## config.mk

```make
export PLATFORM = asap7
export DESIGN_NAME = hedios_rx_packet_assembler
export DESIGN_NICKNAME = d
export VERILOG_FILES = /design/src/rtl/hedios_rx_packet_assembler.sv
export SDC_FILE = /design/constraint.sdc
export NUM_CORES = 1
export LEC_CHECK = 0
export BUFFER_PORTS_ARGS = -buffer_cell BUFx2_ASAP7_75t_R
export CAP_MARGIN = 20
export CORE_MARGIN = 1
export CORE_UTILIZATION = 44
export CORNER = BC
export DETAILED_ROUTE_END_ITERATION = 6
export GPL_ROUTABILITY_DRIVEN = 0
export SLEW_MARGIN = 20
export SYNTH_ARGS = -nofsm -noshare
export SYNTH_HDL_FRONTEND = slang
export SYNTH_SLANG_ARGS = --single-unit
```

## constraint.sdc

```tcl
# times in ps, capacitances in fF
create_clock -name clk -period 295 [get_ports clk]
set_input_delay 0 -clock clk [delete_from_list [all_inputs] [get_ports clk]]
set_output_delay 0 -clock clk [all_outputs]
set_load 3 [all_outputs]
```

## src/rtl/hedios_rx_packet_assembler.sv

```systemverilog
// Hedios RX packet assembler: frames UART bytes into cmd + 4 data bytes and queues packets in a FIFO.
// Define HEDIOS_RX_CHECKSUM_EN to require a trailing XOR checksum byte after each packet.
module hedios_rx_packet_assembler #(
    parameter int DEPTH          = 8,
    parameter int TIMEOUT_CYCLES = 100000,
    parameter int COUNT_W        = $clog2(DEPTH) + 1
) (
    input  logic               clk,
    input  logic               rst,
    input  logic [7:0]         byte_in,
    input  logic               byte_valid,
    input  logic               rx_pop_packet,
    input  logic               rx_lost_clear,
    output logic [7:0]         rx_command,
    output logic [31:0]        rx_data,
    output logic               rx_empty,
    output logic               rx_full,
    output logic               rx_lost_data,
    output logic               rx_frame_error,
    output logic [COUNT_W-1:0] rx_count
);
    localparam int PTR_W      = $clog2(DEPTH);
    localparam int GAP_W      = (TIMEOUT_CYCLES > 1) ? $clog2(TIMEOUT_CYCLES + 1) : 1;
    localparam bit TIMEOUT_EN = (TIMEOUT_CYCLES != 0);

`ifdef HEDIOS_RX_CHECKSUM_EN
    typedef enum logic [1:0] {WAIT_CMD, WAIT_DATA, CHECK, COMMIT} state_t;
`else
    typedef enum logic [1:0] {WAIT_CMD, WAIT_DATA, COMMIT} state_t;
`endif

    state_t             state_q, state_d;
    logic [1:0]         byte_idx_q;
    logic [GAP_W-1:0]   gap_q;
    logic [7:0]         cmd_p0;
    logic [31:0]        data_p0;
    logic               latch_cmd, latch_data, vld_p0, frame_err_d;
    logic               in_packet, expire;
    logic [39:0]        mem [DEPTH];
    logic [PTR_W-1:0]   wr_ptr_q, rd_ptr_q;
    logic               do_wr, do_pop;
    logic [COUNT_W-1:0] count_d;

`ifdef HEDIOS_RX_CHECKSUM_EN
    function automatic logic [7:0] checksum(input logic [7:0] cmd, input logic [31:0] data);
        return cmd ^ data[7:0] ^ data[15:8] ^ data[23:16] ^ data[31:24];
    endfunction

    assign in_packet = (state_q == WAIT_DATA) || (state_q == CHECK);
`else
    assign in_packet = (state_q == WAIT_DATA);
`endif

    assign expire = TIMEOUT_EN && in_packet && (gap_q == GAP_W'(TIMEOUT_CYCLES));

    always_ff @(posedge clk) begin
        if (rst) state_q <= WAIT_CMD;
        else     state_q <= state_d;
    end

    always_comb begin
        state_d     = state_q;
        latch_cmd   = 1'b0;
        latch_data  = 1'b0;
        vld_p0      = 1'b0;
        frame_err_d = 1'b0;
        case (state_q)
            WAIT_CMD: begin
                if (byte_valid) begin
                    latch_cmd = 1'b1;
                    state_d   = WAIT_DATA;
                end
            end
            WAIT_DATA: begin
                if (byte_valid) begin
                    latch_data = 1'b1;
`ifdef HEDIOS_RX_CHECKSUM_EN
                    if (byte_idx_q == 2'd3) state_d = CHECK;
`else
                    if (byte_idx_q == 2'd3) state_d = COMMIT;
`endif
                end
            end
`ifdef HEDIOS_RX_CHECKSUM_EN
            CHECK: begin
                if (byte_valid) begin
                    if (byte_in == checksum(cmd_p0, data_p0)) begin
                        state_d = COMMIT;
                    end else begin
                        frame_err_d = 1'b1;
                        state_d     = WAIT_CMD;
                    end
                end
            end
`endif
            COMMIT: begin
                vld_p0 = 1'b1;
                // A byte landing here starts the next packet immediately.
                latch_cmd = byte_valid;
                state_d   = byte_valid ? WAIT_DATA : WAIT_CMD;
            end
            default: state_d = WAIT_CMD;
        endcase
        // Timeout overrides whatever the partial packet was doing; a coincident byte is a new command.
        if (expire) begin
            frame_err_d = 1'b1;
            latch_data  = 1'b0;
            latch_cmd   = byte_valid;
            state_d     = byte_valid ? WAIT_DATA : WAIT_CMD;
        end
    end

    always_ff @(posedge clk) begin
        if (rst || byte_valid || !in_packet) gap_q <= '0;
        else if (TIMEOUT_EN)                 gap_q <= gap_q + 1'b1;
    end

    always_ff @(posedge clk) begin
        if (rst)             byte_idx_q <= 2'd0;
        else if (latch_cmd)  byte_idx_q <= 2'd0;
        else if (latch_data) byte_idx_q <= byte_idx_q + 2'd1;
    end

    // Stage p0: packet assembly registers
    always_ff @(posedge clk) begin
        if (latch_cmd)  cmd_p0 <= byte_in;
        if (latch_data) data_p0[8*byte_idx_q +: 8] <= byte_in;
    end

    assign do_pop = rx_pop_packet && !rx_empty;
    assign do_wr  = vld_p0 && (!rx_full || do_pop);

    always_comb begin
        count_d = rx_count;
        if (do_wr && !do_pop)      count_d = rx_count + 1'b1;
        else if (!do_wr && do_pop) count_d = rx_count - 1'b1;
    end

    // Stage p1: packet FIFO and registered consumer outputs
    always_ff @(posedge clk) begin
        if (do_wr) mem[wr_ptr_q] <= {cmd_p0, data_p0};
    end

    always_ff @(posedge clk) begin
        if (rst) begin
            wr_ptr_q       <= '0;
            rd_ptr_q       <= '0;
            rx_count       <= '0;
            rx_empty       <= 1'b1;
            rx_full        <= 1'b0;
            rx_lost_data   <= 1'b0;
            rx_frame_error <= 1'b0;
            rx_command     <= '0;
            rx_data        <= '0;
        end else begin
            if (do_wr) wr_ptr_q <= wr_ptr_q + 1'b1;
            if (do_pop) begin
                rd_ptr_q                <= rd_ptr_q + 1'b1;
                {rx_command, rx_data}   <= mem[rd_ptr_q];
            end
            rx_count       <= count_d;
            rx_empty       <= (count_d == '0);
            rx_full        <= (count_d == COUNT_W'(DEPTH));
            rx_frame_error <= frame_err_d;
            if (vld_p0 && !do_wr) rx_lost_data <= 1'b1;
            else if (rx_lost_clear) rx_lost_data <= 1'b0;
        end
    end
endmodule
```

## asap7_excerpts/config.mk

```make
# Excerpt of asap7/config.mk
# The design's config.mk overrides what is set with ?=.
export DONT_USE_CELLS          = *x1p*_ASAP7* *xp*_ASAP7*
export DONT_USE_CELLS          += SDF* ICG*
export MIN_ROUTING_LAYER       ?= M2
export MIN_CLK_ROUTING_LAYER   ?= M4
export MAX_ROUTING_LAYER       ?= M7
```

## asap7_excerpts/tech.lef

```lef
# Excerpt of asap7/lef/asap7_tech_1x_201209.lef
LAYER M2
  TYPE ROUTING ;
  DIRECTION HORIZONTAL ;
  WIDTH 0.018 ;
  PITCH 0.045 0.036 ;
END M2
LAYER M3
  TYPE ROUTING ;
  DIRECTION VERTICAL ;
  PITCH 0.036 ;
  WIDTH 0.018 ;
END M3
LAYER M4
  TYPE ROUTING ;
  DIRECTION HORIZONTAL ;
  PITCH 0.048 ;
  WIDTH 0.024 ;
END M4
LAYER M5
  TYPE ROUTING ;
  DIRECTION VERTICAL ;
  PITCH 0.048 ;
  WIDTH 0.024 ;
END M5
LAYER M6
  TYPE ROUTING ;
  DIRECTION HORIZONTAL ;
  PITCH 0.064 ;
  WIDTH 0.032 ;
END M6
LAYER M7
  TYPE ROUTING ;
  DIRECTION VERTICAL ;
  PITCH 0.064 ;
  WIDTH 0.032 ;
  TYPE ROUTING ;
  DIRECTION VERTICAL ;
END M7
# Excerpt of asap7/lef/asap7sc7p5t_28_R_1x_220121a.lef
SITE asap7sc7p5t
  CLASS CORE ;
  SIZE 0.054 BY 0.270 ;
END asap7sc7p5t
```

## asap7_excerpts/setRC.tcl

```tcl
# Excerpt of asap7/setRC.tcl
# Resistance in kohm and capacitance in fF, per um of wire. Final timing uses extracted values instead.
set_layer_rc -layer M2 -resistance 4.62311E-02 -capacitance 1.84542E-01
set_layer_rc -layer M3 -resistance 3.63251E-02 -capacitance 1.53955E-01
set_layer_rc -layer M4 -resistance 2.03083E-02 -capacitance 1.89434E-01
set_layer_rc -layer M5 -resistance 1.93005E-02 -capacitance 1.71593E-01
set_layer_rc -layer M6 -resistance 1.18619E-02 -capacitance 1.76146E-01
set_layer_rc -layer M7 -resistance 1.25311E-02 -capacitance 1.47030E-01
set_wire_rc -signal -resistance 3.23151E-02 -capacitance 1.73323E-01
set_wire_rc -clock -resistance 5.13971E-02 -capacitance 1.44549E-01
```

## asap7_excerpts/cells.lib

```liberty
/* Parts of the Liberty data used for synthesis and timing (excerpt, values as in the source).
   Cells: for some kinds of gate, the type with the most instances after synthesis of the first run.
   It also covers part of the worst setup path after layout of the first run. Some of that path's
   arcs have their delay table, with only the index points near the path's slews and loads. Of an
   arc's conditions, only those that set its delay on the path are kept. All files have the units
   and conditions of the first. Everything else is left out. */
/* asap7/lib/NLDM/asap7sc7p5t_INVBUF_RVT_FF_nldm_220122.lib.gz */
library (asap7sc7p5t_INVBUF_RVT_FF_nldm_211120) {
  delay_model : table_lookup;
  capacitive_load_unit (1,ff);
  leakage_power_unit : "1pW";
  time_unit : "1ps";
  voltage_unit : "1V";
  input_threshold_pct_fall : 50;
  input_threshold_pct_rise : 50;
  nom_temperature : 0;
  nom_voltage : 0.77;
  output_threshold_pct_fall : 50;
  output_threshold_pct_rise : 50;
  slew_lower_threshold_pct_fall : 10;
  slew_lower_threshold_pct_rise : 10;
  slew_upper_threshold_pct_fall : 90;
  slew_upper_threshold_pct_rise : 90;
  operating_conditions (PVT_0P77V_0C) {
    process : 1;
    temperature : 0;
    voltage : 0.77;
  }
  lu_table_template (delay_template_7x7_x1) {
    variable_1 : input_net_transition;
    variable_2 : total_output_net_capacitance;
  }
  cell (BUFx2_ASAP7_75t_R) {
    area : 0.0729;
    leakage_power () {
      value : 86.9786;
    }
    pin (Y) {
      direction : output;
      function : "A";
      timing () {
        related_pin : "A";
        timing_sense : positive_unate;
        timing_type : combinational;
        cell_rise (delay_template_7x7_x1) {
          index_1 ("10, 20, 40");
          index_2 ("1.44, 2.88, 5.76");
          values ( \
            "14.375, 16.6819, 20.7855", \
            "17.1077, 19.4002, 23.4934", \
            "20.8177, 23.184, 27.2907" \
          );
        }
      }
    }
    pin (A) {
      direction : input;
      capacitance : 0.577042;
      rise_capacitance : 0.577042;
      fall_capacitance : 0.576706;
    }
  }
  cell (INVx1_ASAP7_75t_R) {
    area : 0.04374;
    leakage_power () {
      value : 32.6162;
    }
    pin (Y) {
      direction : output;
      function : "!A";
    }
    pin (A) {
      direction : input;
      capacitance : 0.683716;
      rise_capacitance : 0.683678;
      fall_capacitance : 0.683716;
    }
  }
}
/* asap7/lib/NLDM/asap7sc7p5t_OA_RVT_FF_nldm_211120.lib.gz */
library (asap7sc7p5t_OA_RVT_FF_nldm_211120) {
  lu_table_template (delay_template_7x7_x1) {
    variable_1 : input_net_transition;
    variable_2 : total_output_net_capacitance;
  }
  cell (OA21x2_ASAP7_75t_R) {
    area : 0.10206;
    leakage_power () {
      value : 118.393;
    }
    pin (Y) {
      direction : output;
      function : "(A1 * B) + (A2 * B)";
    }
    pin (A1) {
      direction : input;
      capacitance : 0.618357;
      rise_capacitance : 0.61012;
      fall_capacitance : 0.618357;
    }
    pin (A2) {
      direction : input;
      capacitance : 0.64849;
      rise_capacitance : 0.64849;
      fall_capacitance : 0.648421;
    }
    pin (B) {
      direction : input;
      capacitance : 0.636321;
      rise_capacitance : 0.636321;
      fall_capacitance : 0.629252;
    }
  }
  cell (OAI22x1_ASAP7_75t_R) {
    area : 0.1458;
    pin (Y) {
      direction : output;
      function : "(!A1 * !A2) + (!B1 * !B2)";
      timing () {
        related_pin : "A2";
        timing_sense : negative_unate;
        timing_type : combinational;
        when : "(!A1 * B1 * !B2)";
        cell_rise (delay_template_7x7_x1) {
          index_1 ("40, 80");
          index_2 ("0.72, 1.44");
          values ( \
            "14.253, 17.5424", \
            "18.7911, 22.9793" \
          );
        }
      }
    }
    pin (A1) {
      direction : input;
      capacitance : 1.19764;
      rise_capacitance : 1.18129;
      fall_capacitance : 1.19764;
    }
    pin (A2) {
      direction : input;
      capacitance : 1.33519;
      rise_capacitance : 1.33519;
      fall_capacitance : 1.33423;
    }
    pin (B1) {
      direction : input;
      capacitance : 1.10439;
      rise_capacitance : 1.10301;
      fall_capacitance : 1.10439;
    }
    pin (B2) {
      direction : input;
      capacitance : 1.24926;
      rise_capacitance : 1.24926;
      fall_capacitance : 1.23281;
    }
  }
}
/* asap7/lib/NLDM/asap7sc7p5t_SIMPLE_RVT_FF_nldm_211120.lib.gz */
library (asap7sc7p5t_SIMPLE_RVT_FF_nldm_250407) {
  lu_table_template (delay_template_7x7) {
    variable_1 : input_net_transition;
    variable_2 : total_output_net_capacitance;
  }
  cell (NAND2x1_ASAP7_75t_R) {
    area : 0.08748;
    cell_leakage_power : 73.0228;
    leakage_power () {
      value : 73.0228;
    }
    pin (Y) {
      direction : output;
      function : "(!A) + (!B)";
      timing () {
        related_pin : "A";
        timing_sense : negative_unate;
        timing_type : combinational;
        cell_fall (delay_template_7x7) {
          index_1 ("20, 40, 80, 160");
          index_2 ("0.72, 1.44");
          values ( \
            "7.63134, 9.55224", \
            "8.94421, 11.3913", \
            "9.953, 13.2663", \
            "9.6086, 14.2916" \
          );
        }
      }
    }
    pin (A) {
      direction : input;
      capacitance : 1.07898;
      rise_capacitance : 1.07898;
      fall_capacitance : 1.04531;
    }
    pin (B) {
      direction : input;
      capacitance : 1.08055;
      rise_capacitance : 1.07894;
      fall_capacitance : 1.08055;
    }
  }
  cell (OR5x1_ASAP7_75t_R) {
    area : 0.11664;
    pin (Y) {
      direction : output;
      function : "(A) + (B) + (C) + (D) + (E)";
      timing () {
        related_pin : "E";
        timing_sense : positive_unate;
        timing_type : combinational;
        cell_fall (delay_template_7x7) {
          index_1 ("10, 20");
          index_2 ("0.72, 1.44");
          values ( \
            "32.3439, 35.5111", \
            "33.7983, 36.968" \
          );
        }
      }
    }
    pin (A) {
      direction : input;
      capacitance : 0.56734;
      rise_capacitance : 0.56734;
      fall_capacitance : 0.565436;
    }
    pin (B) {
      direction : input;
      capacitance : 0.522478;
      rise_capacitance : 0.511084;
      fall_capacitance : 0.522478;
    }
    pin (C) {
      direction : input;
      capacitance : 0.520474;
      rise_capacitance : 0.508527;
      fall_capacitance : 0.520474;
    }
    pin (D) {
      direction : input;
      capacitance : 0.52088;
      rise_capacitance : 0.508005;
      fall_capacitance : 0.52088;
    }
    pin (E) {
      direction : input;
      capacitance : 0.561649;
      rise_capacitance : 0.547954;
      fall_capacitance : 0.561649;
    }
  }
}
/* asap7/lib/NLDM/asap7sc7p5t_SEQ_RVT_FF_nldm_220123.lib */
library (asap7sc7p5t_SEQ_RVT_FF_nldm_220123) {
  lu_table_template (delay_template_7x7) {
    variable_1 : input_net_transition;
    variable_2 : total_output_net_capacitance;
  }
  cell (DFFHQNx1_ASAP7_75t_R) {
    area : 0.2916;
    leakage_power () {
      value : 150.698;
    }
    pin (QN) {
      direction : output;
      function : "IQN";
      timing () {
        related_pin : "CLK";
        timing_sense : non_unate;
        timing_type : rising_edge;
        cell_rise (delay_template_7x7) {
          index_1 ("5, 10, 20");
          index_2 ("5.76, 11.52");
          values ( \
            "51.6495, 67.6078", \
            "53.2093, 69.1807", \
            "55.7888, 71.7458" \
          );
        }
      }
    }
    pin (CLK) {
      direction : input;
      capacitance : 0.52201;
      rise_capacitance : 0.517449;
      fall_capacitance : 0.52201;
    }
    pin (D) {
      direction : input;
      capacitance : 0.62135;
      rise_capacitance : 0.62135;
      fall_capacitance : 0.619256;
    }
    ff (IQN,IQNN) {
      clocked_on : "CLK";
      next_state : "!D";
    }
  }
}
```

-- After elaboration in Yosys (flattened, before gate mapping)
Memories as Yosys holds them, arrays and structs flattened. A register that Yosys moved wholly into a read port is not among the register bits.
Index checks and enable logic that the tools add are counted.
- bits in registers: 75
- RAM bits: 320
- bits of input ports: 13
- output and inout bits: 48
- logic and storage cells: 69
- memories kept: 1
- $add $sub $neg: 7
- equality and inequality tests: 8
- shift operators: 2
- mux-type cells: 20
- reduce and logical (&&, ||, !) cells: 19
- memories (name ; depth ; bits a word ; rd ports ; clocked after Yosys merged registers in ; write ports ; RTL line ; RTL):
    mem ; 8 ; 40 ; 1 ; 1 ; 1 ; 39 ; logic [39:0] mem [DEPTH];
- operator list (operator ; count):
    5-bit negator with 34-bit output ; 1
    8-bit by 34-bit variable shift with 32-bit output (first input constant) ; 1
    8-bit by 34-bit variable part select with 32-bit output ; 1
    32-bit bitwise mux ; 1
    17-bit by 1-bit adder with 17-bit output (second input constant) ; 1
    17-bit equality test (second input constant) ; 1
    1-bit two-way mux ; 11
    2-bit two-way mux ; 4
    4-bit two-way mux ; 2
    3-bit by 1-bit adder with 3-bit output (second input constant) ; 2
    1-bit logical AND ; 6
    2-bit one-hot mux with 3 select lines ; 1
    1-bit zero test ; 5
    4-bit by 1-bit adder with 4-bit output (second input constant) ; 1
    2-bit equality test (second input constant) ; 2
    4-bit equality test (second input constant) ; 1
    4-bit zero test ; 1
    4-bit by 1-bit subtractor with 4-bit output (second input constant) ; 1
    1-bit logical OR ; 3
    3-bit by 1-bit != test with 1-bit output (second input constant) ; 1
    3-bit by 2-bit != test with 1-bit output (second input constant) ; 1
    3-bit != test (second input constant) ; 1
    3-bit AND reduction ; 1
    2-bit by 1-bit adder with 2-bit output (second input constant) ; 1
    5 further kinds ; 5

-- Depth between registers and ports, before layout
Gate-level depths: netlist of the first run.
- depth in word-level cells: 9
- mapped depth: 8
- mapped depth without buffers: 5

-- Least setup slack after synthesis of the first run
OpenSTA, ideal clock, no wires.
- path type: reg2reg
- start point: register gap_q[2]
- end point: register gap_q[14]
- arrival time: 199.8 ps
- required time: 279.8 ps
- setup slack: 80.0 ps
- stages on the path, launching flop included: 6
- buffers on the path: 0
- cells stage by stage: DFFHQNx1 -> OR5x1 -> OR5x1 -> OR3x2 -> OAI21x1 -> AND3x2
- longest elaborated chain between the ends: 1
- ends and longest elaborated chain (element ; RTL line ; RTL):
    start, declared ; 34 ; logic [GAP_W-1:0] gap_q;
    start signal, assigned ; 115 ; else if (TIMEOUT_EN) gap_q <= gap_q + 1'b1;
    17-bit by 1-bit adder with 17-bit output ; 115 ;
Every way passes these cells.
A chain may end at the register's enable or synchronous reset.

-- Worst setup path after layout of the first run
- start point: register gap_q[0]
- end point: register data_p0[27]
- longest elaborated chain between the ends: 3
- ends and longest elaborated chain (element ; RTL line ; RTL):
    17-bit equality test ; 54 ; assign expire = TIMEOUT_EN && in_packet && (gap_q == GAP_W'(TIMEOUT_CYCLES));
    1-bit logical AND ; 54 ;
    1-bit two-way mux ; 105 ; if (expire) begin
    end signal, assigned by index ; 127 ; if (latch_data) data_p0[8*byte_idx_q +: 8] <= byte_in;
    end, declared ; 36 ; logic [31:0] data_p0;
Every way passes these cells.

-- Cells and area after synthesis of the first run, for the excerpt's cell types
- cells by type (library cell ; count ; total area (um^2)):
    DFFHQNx1 ; 435 ; 126.846
    NAND2x1 ; 378 ; 33.067
    INVx1 ; 260 ; 11.372
    BUFx2 ; 197 ; 14.361
    OA21x2 ; 195 ; 19.902
    OAI22x1 ; 8 ; 1.166
    OR5x1 ; 5 ; 0.583
    other types (24) ; 777 ; 80.059
    total ; 2255 ; 287.357

-- Cell delays on the worst setup path of the routed design of the first run
Extracted parasitics: loads include the wires, and delays are computed at the effective capacitance, not at the whole load.
- path type: reg2reg
- clock arrival at the launching flip-flop: 77.0 ps
- arc by arc (library cell ; pins ; transitions ; input wire delay (ps) ; input slew (ps) ; output load (fF) ; cell delay (ps)):
    DFFHQNx1 ; CLK to QN ; rise to rise ; 0.0 ; 15.4 ; 6.83 ; 57.4
    NAND2x1 ; A to Y ; rise to fall ; 0.5 ; 49.3 ; 0.69 ; 9.1
    OR5x1 ; E to Y ; fall to fall ; 0.1 ; 11.3 ; 0.65 ; 32.2
    OR5x1 ; D to Y ; fall to fall ; 0.0 ; 10.9 ; 1.40 ; 35.1
    BUFx6f ; A to Y ; fall to fall ; 0.1 ; 15.2 ; 33.02 ; 22.2
    AND3x1 ; B to Y ; fall to fall ; 9.6 ; 46.0 ; 11.50 ; 44.8
    OAI22x1 ; A2 to Y ; fall to rise ; 0.8 ; 62.5 ; 0.94 ; 17.9
    BUFx2 ; A to Y ; rise to rise ; 0.1 ; 24.1 ; 0.97 ; 17.1
- arrival time: 324.0 ps
- required time: 357.5 ps
- setup slack: 33.5 ps

==> metrics.txt, run 1 <==
outcome finished, final reports clean; area of the die 759 um^2; unrepaired setup endpoints after global routing false; GRT overflow 0; Setup crit end data_p0[27]; number of global-route vias before repair 17000; setup TNS 0 ps; largest net degree at the start of global routing 83; Tmin final 262 ps; XOR/XNOR Fraction of Synth Area 0.614%; commonest cells in the synthesized netlist DFFHQNx1, NAND2x1, INVx1, BUFx2, OA21x2; PortBufs 60; first-pass GRT wire length 9190 um; drt wl/cell 2.41 um; Mapped Avg Cell Area 0.127 um^2; Mapped Area 287 um^2; root buffer cell BUFx8; # IOs 61; WL M3 2870 um; DR DRC count 0; worst-case reg-to-reg path depth 7; Starting Density 44.4%; vias after detailed routing 18900; number of synthesized register bits 435; synthesized-area fraction occupied by adder cells 0%; Initial DRC Count 415; row count 94; Worst Max-Slew Pin Slew 146 ps; register area share after synthesis 44.1%; ys flop type DFFHQNx1; share of the synthesized area in the top cell type 44.1%; endpoints failing hold 0; Max Fclk 3820 MHz; reg-to-reg setup timing slack 33 ps; simple-gate share of the synthesized area 23.4%; Compound-Gate Fraction of Synth Area 22.6%; total chip power 4.84 mW; post-route setup slack 33.5 ps; core area 647 um^2; Total Routing Usage GR 9.36%; CP Launch Type flip-flop; Crit Path Class reg2reg; placed wire-length estimate 3750 um; Final Cycle Share 88.7%; worst setup path start gap_q[0]; main combinational cell family by area after synthesis simple AND/OR/NAND/NOR gates; Yosys warnings 1; Layout fillers 3221; Worst Path Max Fanout 34; Die H 27.6 um; H-tree lvl count 1; DR vias/cell 7.55; Synth Instances 2255; Worst Skew 10.7 ps; Worst slew margin 54.2%; drt first pass iters 4; final wirelength 6040 um; Max clock buf depth 3; fin util 47.0%; Worst IR Drop VDD 7.71 mV; worst hold path cell count 7; Distinct cells, synth 31; DP Worst Slack 50.4 ps; Area Growth Syn to Fin 5.92%; Routed M2 length 2590 um; cell taking the most area after synthesis DFFHQNx1; post-route antenna net violation count 0; final setup fails 0; Worst R2R End data_p0[27]; WP data required 357 ps; Synth async-reset ratio 0%; Max-Cap Viols 0; type of the worst min-delay path in2reg; Worst-path clk slew 15 ps; Synth area leaders DFFHQNx1, NAND2x1, OA21x2; hold-fix buffers at CTS 69; Resized cells post-CTS 0; most instantiated library cell after synthesis DFFHQNx1; Antenna diodes 0; TritonCTS clock tree built; Clk Latency, worst-skew pair 77 ps; crit end category flip-flop; NumNets Final 2270; total CTS buffers 24; Die W 27.6 um; TritonCTS sink count 435; post-CTS setup buffer count 0; cell area power density 15900 nW/um^2; Net Count, Synth 2268; share of post-route cells with drive strength above 1 33.3%; Crit Reg-Reg Startpoint gap_q[0]; Leak Pwr 228 nW; DR WL M4 497 um; Max Slew Vio Count 0; Arr. time, crit path 324 ps
## cells in the final DEF (no fill, tap or decap), types with 18 or more instances in the layout
master | Yosys | routed
AND2x2 | 144 | 144
AO32x1 | 43 | 43
OA21x2 | 195 | 195
AOI21x1 | 131 | 131
BUFx2 | 197 | 132
AND3x1 | 49 | 45
BUFx3 | 4 | 33
OA211x2 | 168 | 168
AND4x1 | 22 | 22
NOR2x1 | 47 | 47
DFFHQNx1 | 435 | 434
NAND2x1 | 378 | 378
AO21x1 | 39 | 39
INVx1 | 260 | 259
OR3x1 | 90 | 90
BUFx6f | 2 | 18
BUFx16f | 0 | 21
## layout make-up
| type | count | area [um^2] | share of cell area, % |
|---|---|---|---|
| clock buffers | 34 | 8.85 | 2.91 |
| well taps | 236 | 6.88 | 2.26 |
| inverters | 260 | 11.4 | 3.74 |
| multi-input cells | 1356 | 134 | 44.1 |
| flip-flops and latches | 435 | 127 | 41.7 |
| repair buffers | 180 | 14.9 | 4.90 |
| clock inverters | 8 | 1.24 | 0.407 |
## worst max-delay path: stages (launching register included)
cell	delay, ps
DFFHQNx1	57
NAND2x1	9
OR5x1	32
OR5x1	35
BUFx6f	22
AND3x1	45
OAI22x1	18
BUFx2	17
## worst min path at each step
| stage | startpoint | end | slack (ps) |
|---|---|---|---|
| 2_1_floorplan | byte_in[0] | data_p0[24] | 5 |
| 3_3_place_gp | rx_lost_clear | rx_lost_data | 22 |
| 3_5_place_dp | rx_lost_clear | rx_lost_data | 22 |
| 4_1_cts | rx_pop_packet | wr_ptr_q[0] | 0.3 |
| 5_1_grt | rx_pop_packet | wr_ptr_q[0] | 2 |
| 6_report | byte_in[1] | data_p0[17] | 5 |
## through the flow
stage / std cells / instance area [um^2] / hold WS, ps
floorplan: 2255 / 287 / 4.99
global placement: 2398 / 289 / 21.9
detailed placement: 2398 / 289 / 22.4
CTS: 2509 / 304 / 0.270
global route: 2509 / 304 / 2.19
finish: 2509 / 304 / 4.93
## registers in the layout, summed over array words and instances, names as in the netlist
signal,flops
mem,320
data_p0,32
rx_data,32
gap_q,17
cmd_p0,8
rx_command,8
rx_count,4
rd_ptr_q,3
wr_ptr_q,3
byte_idx_q,2
state_q,2
rx_empty,1
rx_frame_error,1
rx_full,1
rx_lost_data,1
## power by group
group          total [mW]  internal [mW]  switching [mW]
Sequential           2.49           2.36           0.138
Combinational       0.660          0.318           0.342
Clock                1.68          0.861           0.820
## cells by family (layout without fill, tap and decap cells)
kind of cell	Yosys count	count (layout)
and+or+nand+nor	755	755
AOI/OAI and AO/OA	590	590
DFF	435	435
buffers and inverters	464	482
xor gates and xnor gates	11	11
## per-layer routing
layer	vias to the layer above	share of wire, %	GRT usage [%]
M6	0	0	0
M4	83	8.2	1.39
M3	935	47	18.9
M2	10500	43	24.1
M5	0	1.3	1.14
M7	-	0	0
M1	7392	-	-
Note: power is estimated with default switching activity, not from simulation.
==> inputs of run 2 (changes only) <==
--- a/config.mk
+++ b/config.mk
@@ -8,10 +8,11 @@
 export BUFFER_PORTS_ARGS = -buffer_cell BUFx2_ASAP7_75t_R
 export CAP_MARGIN = 20
 export CORE_MARGIN = 1
-export CORE_UTILIZATION = 44
+export CORE_UTILIZATION = 60
 export CORNER = BC
 export DETAILED_ROUTE_END_ITERATION = 6
 export GPL_ROUTABILITY_DRIVEN = 0
+export PLACE_DENSITY = 0.79
 export SLEW_MARGIN = 20
 export SYNTH_ARGS = -nofsm -noshare
 export SYNTH_HDL_FRONTEND = slang
==> run 2 against run 1 <==
  * Clock power increased by 10%
  * Die area down 25%
  * Combinational power grew 0.6%
  * Non-clock buffer count decreased by 4
  * Via count rose by 1.1%
  * Count of clock-buffer cells in the layout increased by 1
  * Final area fell by 0.28%
==> metrics.txt, run 2 (synthesis results as in run 1) <==
Worst Max-Slew Pin Slew 145 ps (was 146 ps); Clock power frac 37.0% (was 34.8%); core area 471 um^2 (was 647 um^2); Max clock buf depth 3 (unchanged); PortBufs 60 (unchanged); reg-to-reg setup timing slack 25 ps (was 33 ps); number of global-route vias before repair 16900 (was 17000); Max Slew Vio Count 0 (unchanged); vias after detailed routing 19200 (was 18900); WL M3 2720 um (was 2870 um); Max Fclk 3700 MHz (was 3820 MHz); Reg power frac 49.7% (was 51.6%); unrepaired setup endpoints after global routing false (unchanged); post-CTS setup buffer count 0 (unchanged); most flop-heavy register mem (unchanged); post-route antenna net violation count 0 (unchanged); Crit Path Class reg2reg (unchanged); Die W 23.9 um (was 27.6 um); top flop regs mem (320), data_p0 (32), rx_data (32) (unchanged); Largest register FFs 320 (unchanged); hold-fix buffers at CTS 65 (was 69); share of post-route cells with drive strength above 1 33.2% (was 33.3%); Routed M2 length 2230 um (was 2590 um); drt first pass iters 4 (unchanged); largest net degree at the start of global routing 83 (unchanged); area of the die 570 um^2 (was 759 um^2); Worst slew margin 54.7% (was 54.2%); worst hold path cell count 6 (was 7); endpoints failing hold 0 (unchanged); row count 80 (was 94); type of the worst min-delay path in2reg (unchanged); # IOs 61 (unchanged); Worst Skew 8.35 ps (was 10.7 ps); Total Routing Usage GR 11.8% (was 9.36%); total CTS buffers 23 (was 24); Tmin final 270 ps (was 262 ps); Worst Min Path Start rst (was byte_in[1]); TritonCTS sink count 435 (unchanged); crit end category flip-flop (unchanged); Antenna diodes 0 (unchanged); outcome finished, final reports clean (unchanged); total chip power 5.00 mW (was 4.84 mW); Arr. time, crit path 329 ps (was 324 ps); Starting Density 61.0% (was 44.4%); final setup fails 0 (unchanged); Worst IR Drop VDD 11.7 mV (was 7.71 mV); worst hold path endpoint rx_data[11] (was data_p0[17]); Net Sw Power 1.29 mW (was 1.30 mW); worst-path cell chain NAND2x1 > OR5x1 > OR5x1 > BUFx6f > AND3x1 > OAI22x1 > BUFx2 (unchanged); worst-case reg-to-reg path depth 7 (unchanged); final wirelength 5670 um (was 6040 um); buffer and inverter count on the worst path 2 (unchanged); Crit path largest cell delay 58 ps (was 57 ps); hold slack 5.53 ps (was 4.93 ps); Worst path most repeated cell OR5x1 (unchanged); GRT overflow 0 (unchanged); DR WL M4 624 um (was 497 um); Comb power frac 13.3% (was 13.7%); cell family with most CP delay simple AND/OR/NAND/NOR gates (unchanged); Worst R2R End data_p0[28] (was data_p0[27]); WP data required 354 ps (was 357 ps); drt wl/cell 2.34 um (was 2.41 um); H-tree lvl count 1 (unchanged); Switching Share 25.8% (was 26.9%); Leak Pwr 230 nW (was 228 nW); worst setup path start gap_q[0] (unchanged); Initial DRC Count 428 (was 415); DR vias/cell 7.89 (was 7.55); commonest cells after routing, fill and taps aside DFFHQNx1, NAND2x1, INVx1, OA21x2, OA211x2 (unchanged); Area Growth Syn to Fin 5.62% (was 5.92%); Clk Latency, worst-skew pair 73 ps (was 77 ps); cell area power density 16500 nW/um^2 (was 15900 nW/um^2); TritonCTS clock tree built (unchanged); Max-Cap Viols 0 (unchanged); placed wire-length estimate 3530 um (was 3750 um); Crit Reg-Reg Startpoint gap_q[0] (unchanged); Resized cells post-CTS 0 (unchanged); first-pass GRT wire length 8780 um (was 9190 um); NumNets Final 2265 (was 2270); setup TNS 0 ps (unchanged); Die H 23.9 um (was 27.6 um); DR DRC count 0 (unchanged); most common cell after layout, fill and taps aside DFFHQNx1 (unchanged); CP Launch Type flip-flop (unchanged); Worst Path Max Fanout 29 (was 34); Final Cycle Share 91.7% (was 88.7%); Worst-path clk slew 15 ps (about the same); Int Power 3.71 mW (was 3.54 mW); slowest CP cell DFFHQNx1 (unchanged); root buffer cell BUFx8 (unchanged)
## run 2: cell count changes in the layout (fill, tap and decap cells not counted), moves of 2 or more
cell and delta:
BUFx2 -7, BUFx24 +5, BUFx12 +3, BUFx3 -2, BUFx4f -2
## run 2: worst reg2reg max path: cells and delay by family (launching register included)
family                 cells  stage delay, ps
buffers and inverters      2              46
and+or+nand+nor            4             136
AOI/OAI and AO/OA          1              18
DFF                        1              58
## run 2: power groups by stage
stage | Combinational, mW | Clock [mW] | Sequential [mW]
floorplan | 0.630 | 0 | 2.48
global placement | 0.640 | 0 | 2.57
detailed placement | 0.644 | 0 | 2.57
CTS | 0.663 | 1.85 | 2.49
global route | 0.691 | 1.91 | 2.49
finish | 0.664 | 1.85 | 2.49
## run 2: worst max-delay path by stage
stage	cells past startpoint	to
finish	7	data_p0[28]
global route	7	data_p0[24]
CTS	7	data_p0[27]
detailed placement	6	data_p0[25]
global placement	6	data_p0[25]
floorplan	5	gap_q[14]
## run 2: layer usage
metal  part of all wire [%]  GRT usage, %  vias to the layer above
M6                        0             0                        0
M1                        -             -                     7382
M2                       39          30.3                    10600
M7                        0             0                        -
M4                       11          1.95                       78
M5                      1.7          1.42                        0
M3                       48          23.8                     1072
## run 2: cell type report
cell class	count	area, um^2
Inverter	260	11.4
Clock inverter	6	0.802
Multi-Input combinational cell	1356	134
Fill cell	2379	168
Tap cell	160	4.67
Clock buffer	35	10.5
Timing Repair Buffer	176	15.0
Sequential cell	435	127
## run 2: stage by stage
stage | utilization, % | cells | setup slack [ps] | area (um^2)
6_report | 64.4 | 2428 | 24.6 | 303
4_1_cts | 64.4 | 2428 | 30.8 | 303
3_5_place_dp | 61.0 | 2322 | 46.1 | 287
3_3_place_gp | 61.0 | 2322 | 51.7 | 287
5_1_grt | 64.4 | 2428 | 18.1 | 303
2_1_floorplan | - | 2255 | 80.0 | 287
==> inputs of run 3 (changes only) <==
--- a/config.mk
+++ b/config.mk
@@ -5,6 +5,7 @@
 export SDC_FILE = /design/constraint.sdc
 export NUM_CORES = 1
 export LEC_CHECK = 0
+export ABC_AREA = 1
 export BUFFER_PORTS_ARGS = -buffer_cell BUFx2_ASAP7_75t_R
 export CAP_MARGIN = 20
 export CORE_MARGIN = 1
==> run 3 against run 2 <==
  * Register-to-register slack gained 16 ps
  * Fmax grew 6.2%
  * Worst setup slack gained 16 ps
  * Sequential share of layout area shrank 1.6 points
  * Count of clock-buffer cells in the layout shrank 1
  * Clock skew grew 0.15 ps
  * Via count grew 0.21%
  * Final cell count grew 7.4%
  * Power grew 2.7%
  * Critical path type unchanged
  * Largest power group unchanged
==> metrics.txt, run 3 <==
outcome finished, final reports clean (unchanged); fin util 64.2% (was 64.4%); unrepaired setup endpoints after global routing false (unchanged); setup TNS 0 ps (unchanged); type of the worst min-delay path in2reg (unchanged); DR vias/cell 7.36 (was 7.89); area of the die 589 um^2 (was 570 um^2); Synth async-reset ratio 0% (unchanged); Worst Max-Slew Pin Slew 174 ps (was 145 ps); Max clock buf depth 3 (unchanged); commonest cells in the synthesized netlist DFFHQNx1, NAND2x1, OA21x2, AO21x1, INVx1 (was DFFHQNx1, NAND2x1, INVx1, BUFx2, OA21x2); PortBufs 60 (unchanged); Resized cells post-CTS 0 (unchanged); placed cells 2493 (was 2322); first-pass GRT wire length 9010 um (was 8780 um); row count 82 (was 80); WP data required 356 ps (was 354 ps); Mapped Avg Cell Area 0.125 um^2 (was 0.127 um^2); Leak Pwr 220 nW (was 230 nW); Initial DRC Count 373 (was 428); drt first pass iters 4 (unchanged); total CTS buffers 23 (unchanged); Total Routing Usage GR 11.6% (was 11.8%); ys flop type DFFHQNx1 (unchanged); cell area power density 16300 nW/um^2 (was 16500 nW/um^2); Layout fillers 2551 (was 2379); drt wl/cell 2.18 um (was 2.34 um); Synth Instances 2378 (was 2255); share of the synthesized area in the top cell type 42.6% (was 44.1%); DP Worst Slack 52.5 ps (was 46.1 ps); most instantiated library cell after synthesis DFFHQNx1 (unchanged); endpoints failing hold 0 (unchanged); Worst Min Path Start rx_lost_clear (was rst); Yosys warnings 1 (unchanged); most flop-heavy register mem (unchanged); Clk Latency, worst-skew pair 74 ps (was 73 ps); Crit Path Class reg2reg (unchanged); Antenna diodes 0 (unchanged); area occupied by multi-input gates 147 um^2 (was 134 um^2); number of synthesized register bits 435 (unchanged); Worst Skew 8.50 ps (was 8.35 ps); Max Slew Vio Count 0 (unchanged); sequential cell area 127 um^2 (unchanged); hold-fix buffers at CTS 75 (was 65); hold slack 5.84 ps (was 5.53 ps); Synth area leaders DFFHQNx1, NAND2x1, OA21x2 (unchanged); Area Growth Syn to Fin 6.05% (was 5.62%); number of global-route vias before repair 18100 (was 16900); share of post-route cells with drive strength above 1 24.6% (was 33.2%); TritonCTS sink count 435 (unchanged); Final Cycle Share 86.3% (was 91.7%); root buffer cell BUFx8 (unchanged); Max Fclk 3930 MHz (was 3700 MHz); worst setup path start state_q[1] (was gap_q[0]); Crit Reg-Reg Startpoint state_q[1] (was gap_q[0]); post-route setup slack 40.5 ps (was 24.6 ps); placed wire-length estimate 3580 um (was 3530 um); Finished Layout Cells 2607 (was 2428); cell taking the most area after synthesis DFFHQNx1 (unchanged); vias after detailed routing 19200 (about the same); TritonCTS clock tree built (unchanged); NumNets Final 2442 (was 2265); Distinct cells, synth 27 (was 31); largest net degree at the start of global routing 74 (was 83); top flop regs mem (320), data_p0 (32), rx_data (32) (unchanged); final setup fails 0 (unchanged); commonest cells after routing, fill and taps aside DFFHQNx1, NAND2x1, OA21x2, AO21x1, INVx1 (was DFFHQNx1, NAND2x1, INVx1, OA21x2, OA211x2); Die W 24.3 um (was 23.9 um); Worst IR Drop VDD 6.34 mV (was 11.7 mV); # IOs 61 (unchanged); core area 491 um^2 (was 471 um^2); register area share after synthesis 42.6% (was 44.1%); Starting Density 60.6% (was 61.0%); most common cell after layout, fill and taps aside DFFHQNx1 (unchanged); DR DRC count 0 (unchanged); Arr. time, crit path 315 ps (was 329 ps); Tmin final 255 ps (was 270 ps); post-route antenna net violation count 0 (unchanged); post-CTS setup buffer count 0 (unchanged); Worst-path clk slew 14 ps (was 15 ps); Max-Cap Viols 0 (unchanged); Die H 24.3 um (was 23.9 um); CP Launch Type flip-flop (unchanged); Net Count, Synth 2391 (was 2268); Largest register FFs 320 (unchanged); H-tree lvl count 1 (unchanged); Mapped Area 298 um^2 (was 287 um^2); final wirelength 5680 um (was 5670 um); crit end category flip-flop (unchanged); Worst slew margin 45.6% (was 54.7%); Worst Path Max Fanout 28 (was 29); GRT overflow 0 (unchanged)
run 3: routing by layer:
metal,vias up,GRT usage [%],wire [um]
M2,10500,27.7,2190
M1,7677,-,-
M4,100,1.53,488
M5,0,1.84,106
M7,-,0,0
M6,0,0,0
M3,895,25.2,2890
run 3: critical path, cell delays in order, from the launching register on:
cell and delay (ps):
DFFHQNx1 45, INVx2 14, NAND2x1 14, AO21x2 29, NOR2x1 28, NAND2x2 33
BUFx6f 29, NAND2x1 16, OA21x2 17
run 3: logic make-up after synthesis:
logic type                share of synthesized area, %
xor gates and xnor gates                         0.323
and+or+nand+nor                                   22.1
AOI/OAI and AO/OA                                 26.8
buffers and inverters                             8.12
DFF                                               42.6
run 3: worst paths after layout:
path	to	slack, ps	cells after the start
setup reg to reg	mem[4][33]	40	8
hold / removal	rx_lost_data	6	8
setup / recovery	mem[4][33]	40	8
hold reg to reg	gap_q[13]	42	1
run 3: stage by stage:
step / instance area [um^2] / total power, mW
2_1_floorplan: 298 / 3.38
3_3_place_gp: 301 / 3.56
3_5_place_dp: 301 / 3.57
4_1_cts: 316 / 5.14
5_1_grt: 316 / 5.25
6_report: 316 / 5.13
run 3: where the power goes:
group	switching (mW)	internal [mW]	total, mW
combinational	0.655	0.405	1.06
clock	0.772	0.846	1.62
sequential	0.0843	2.37	2.45
run 3: cell type report:
| class | instances | share of cell area, % |
|---|---|---|
| multi-input cells | 1514 | 46.5 |
| flip-flops and latches | 435 | 40.2 |
| repair buffers | 180 | 5.03 |
| inverters | 275 | 3.85 |
| clock buffers | 34 | 2.80 |
| well taps | 164 | 1.52 |
| clock inverters | 5 | 0.116 |
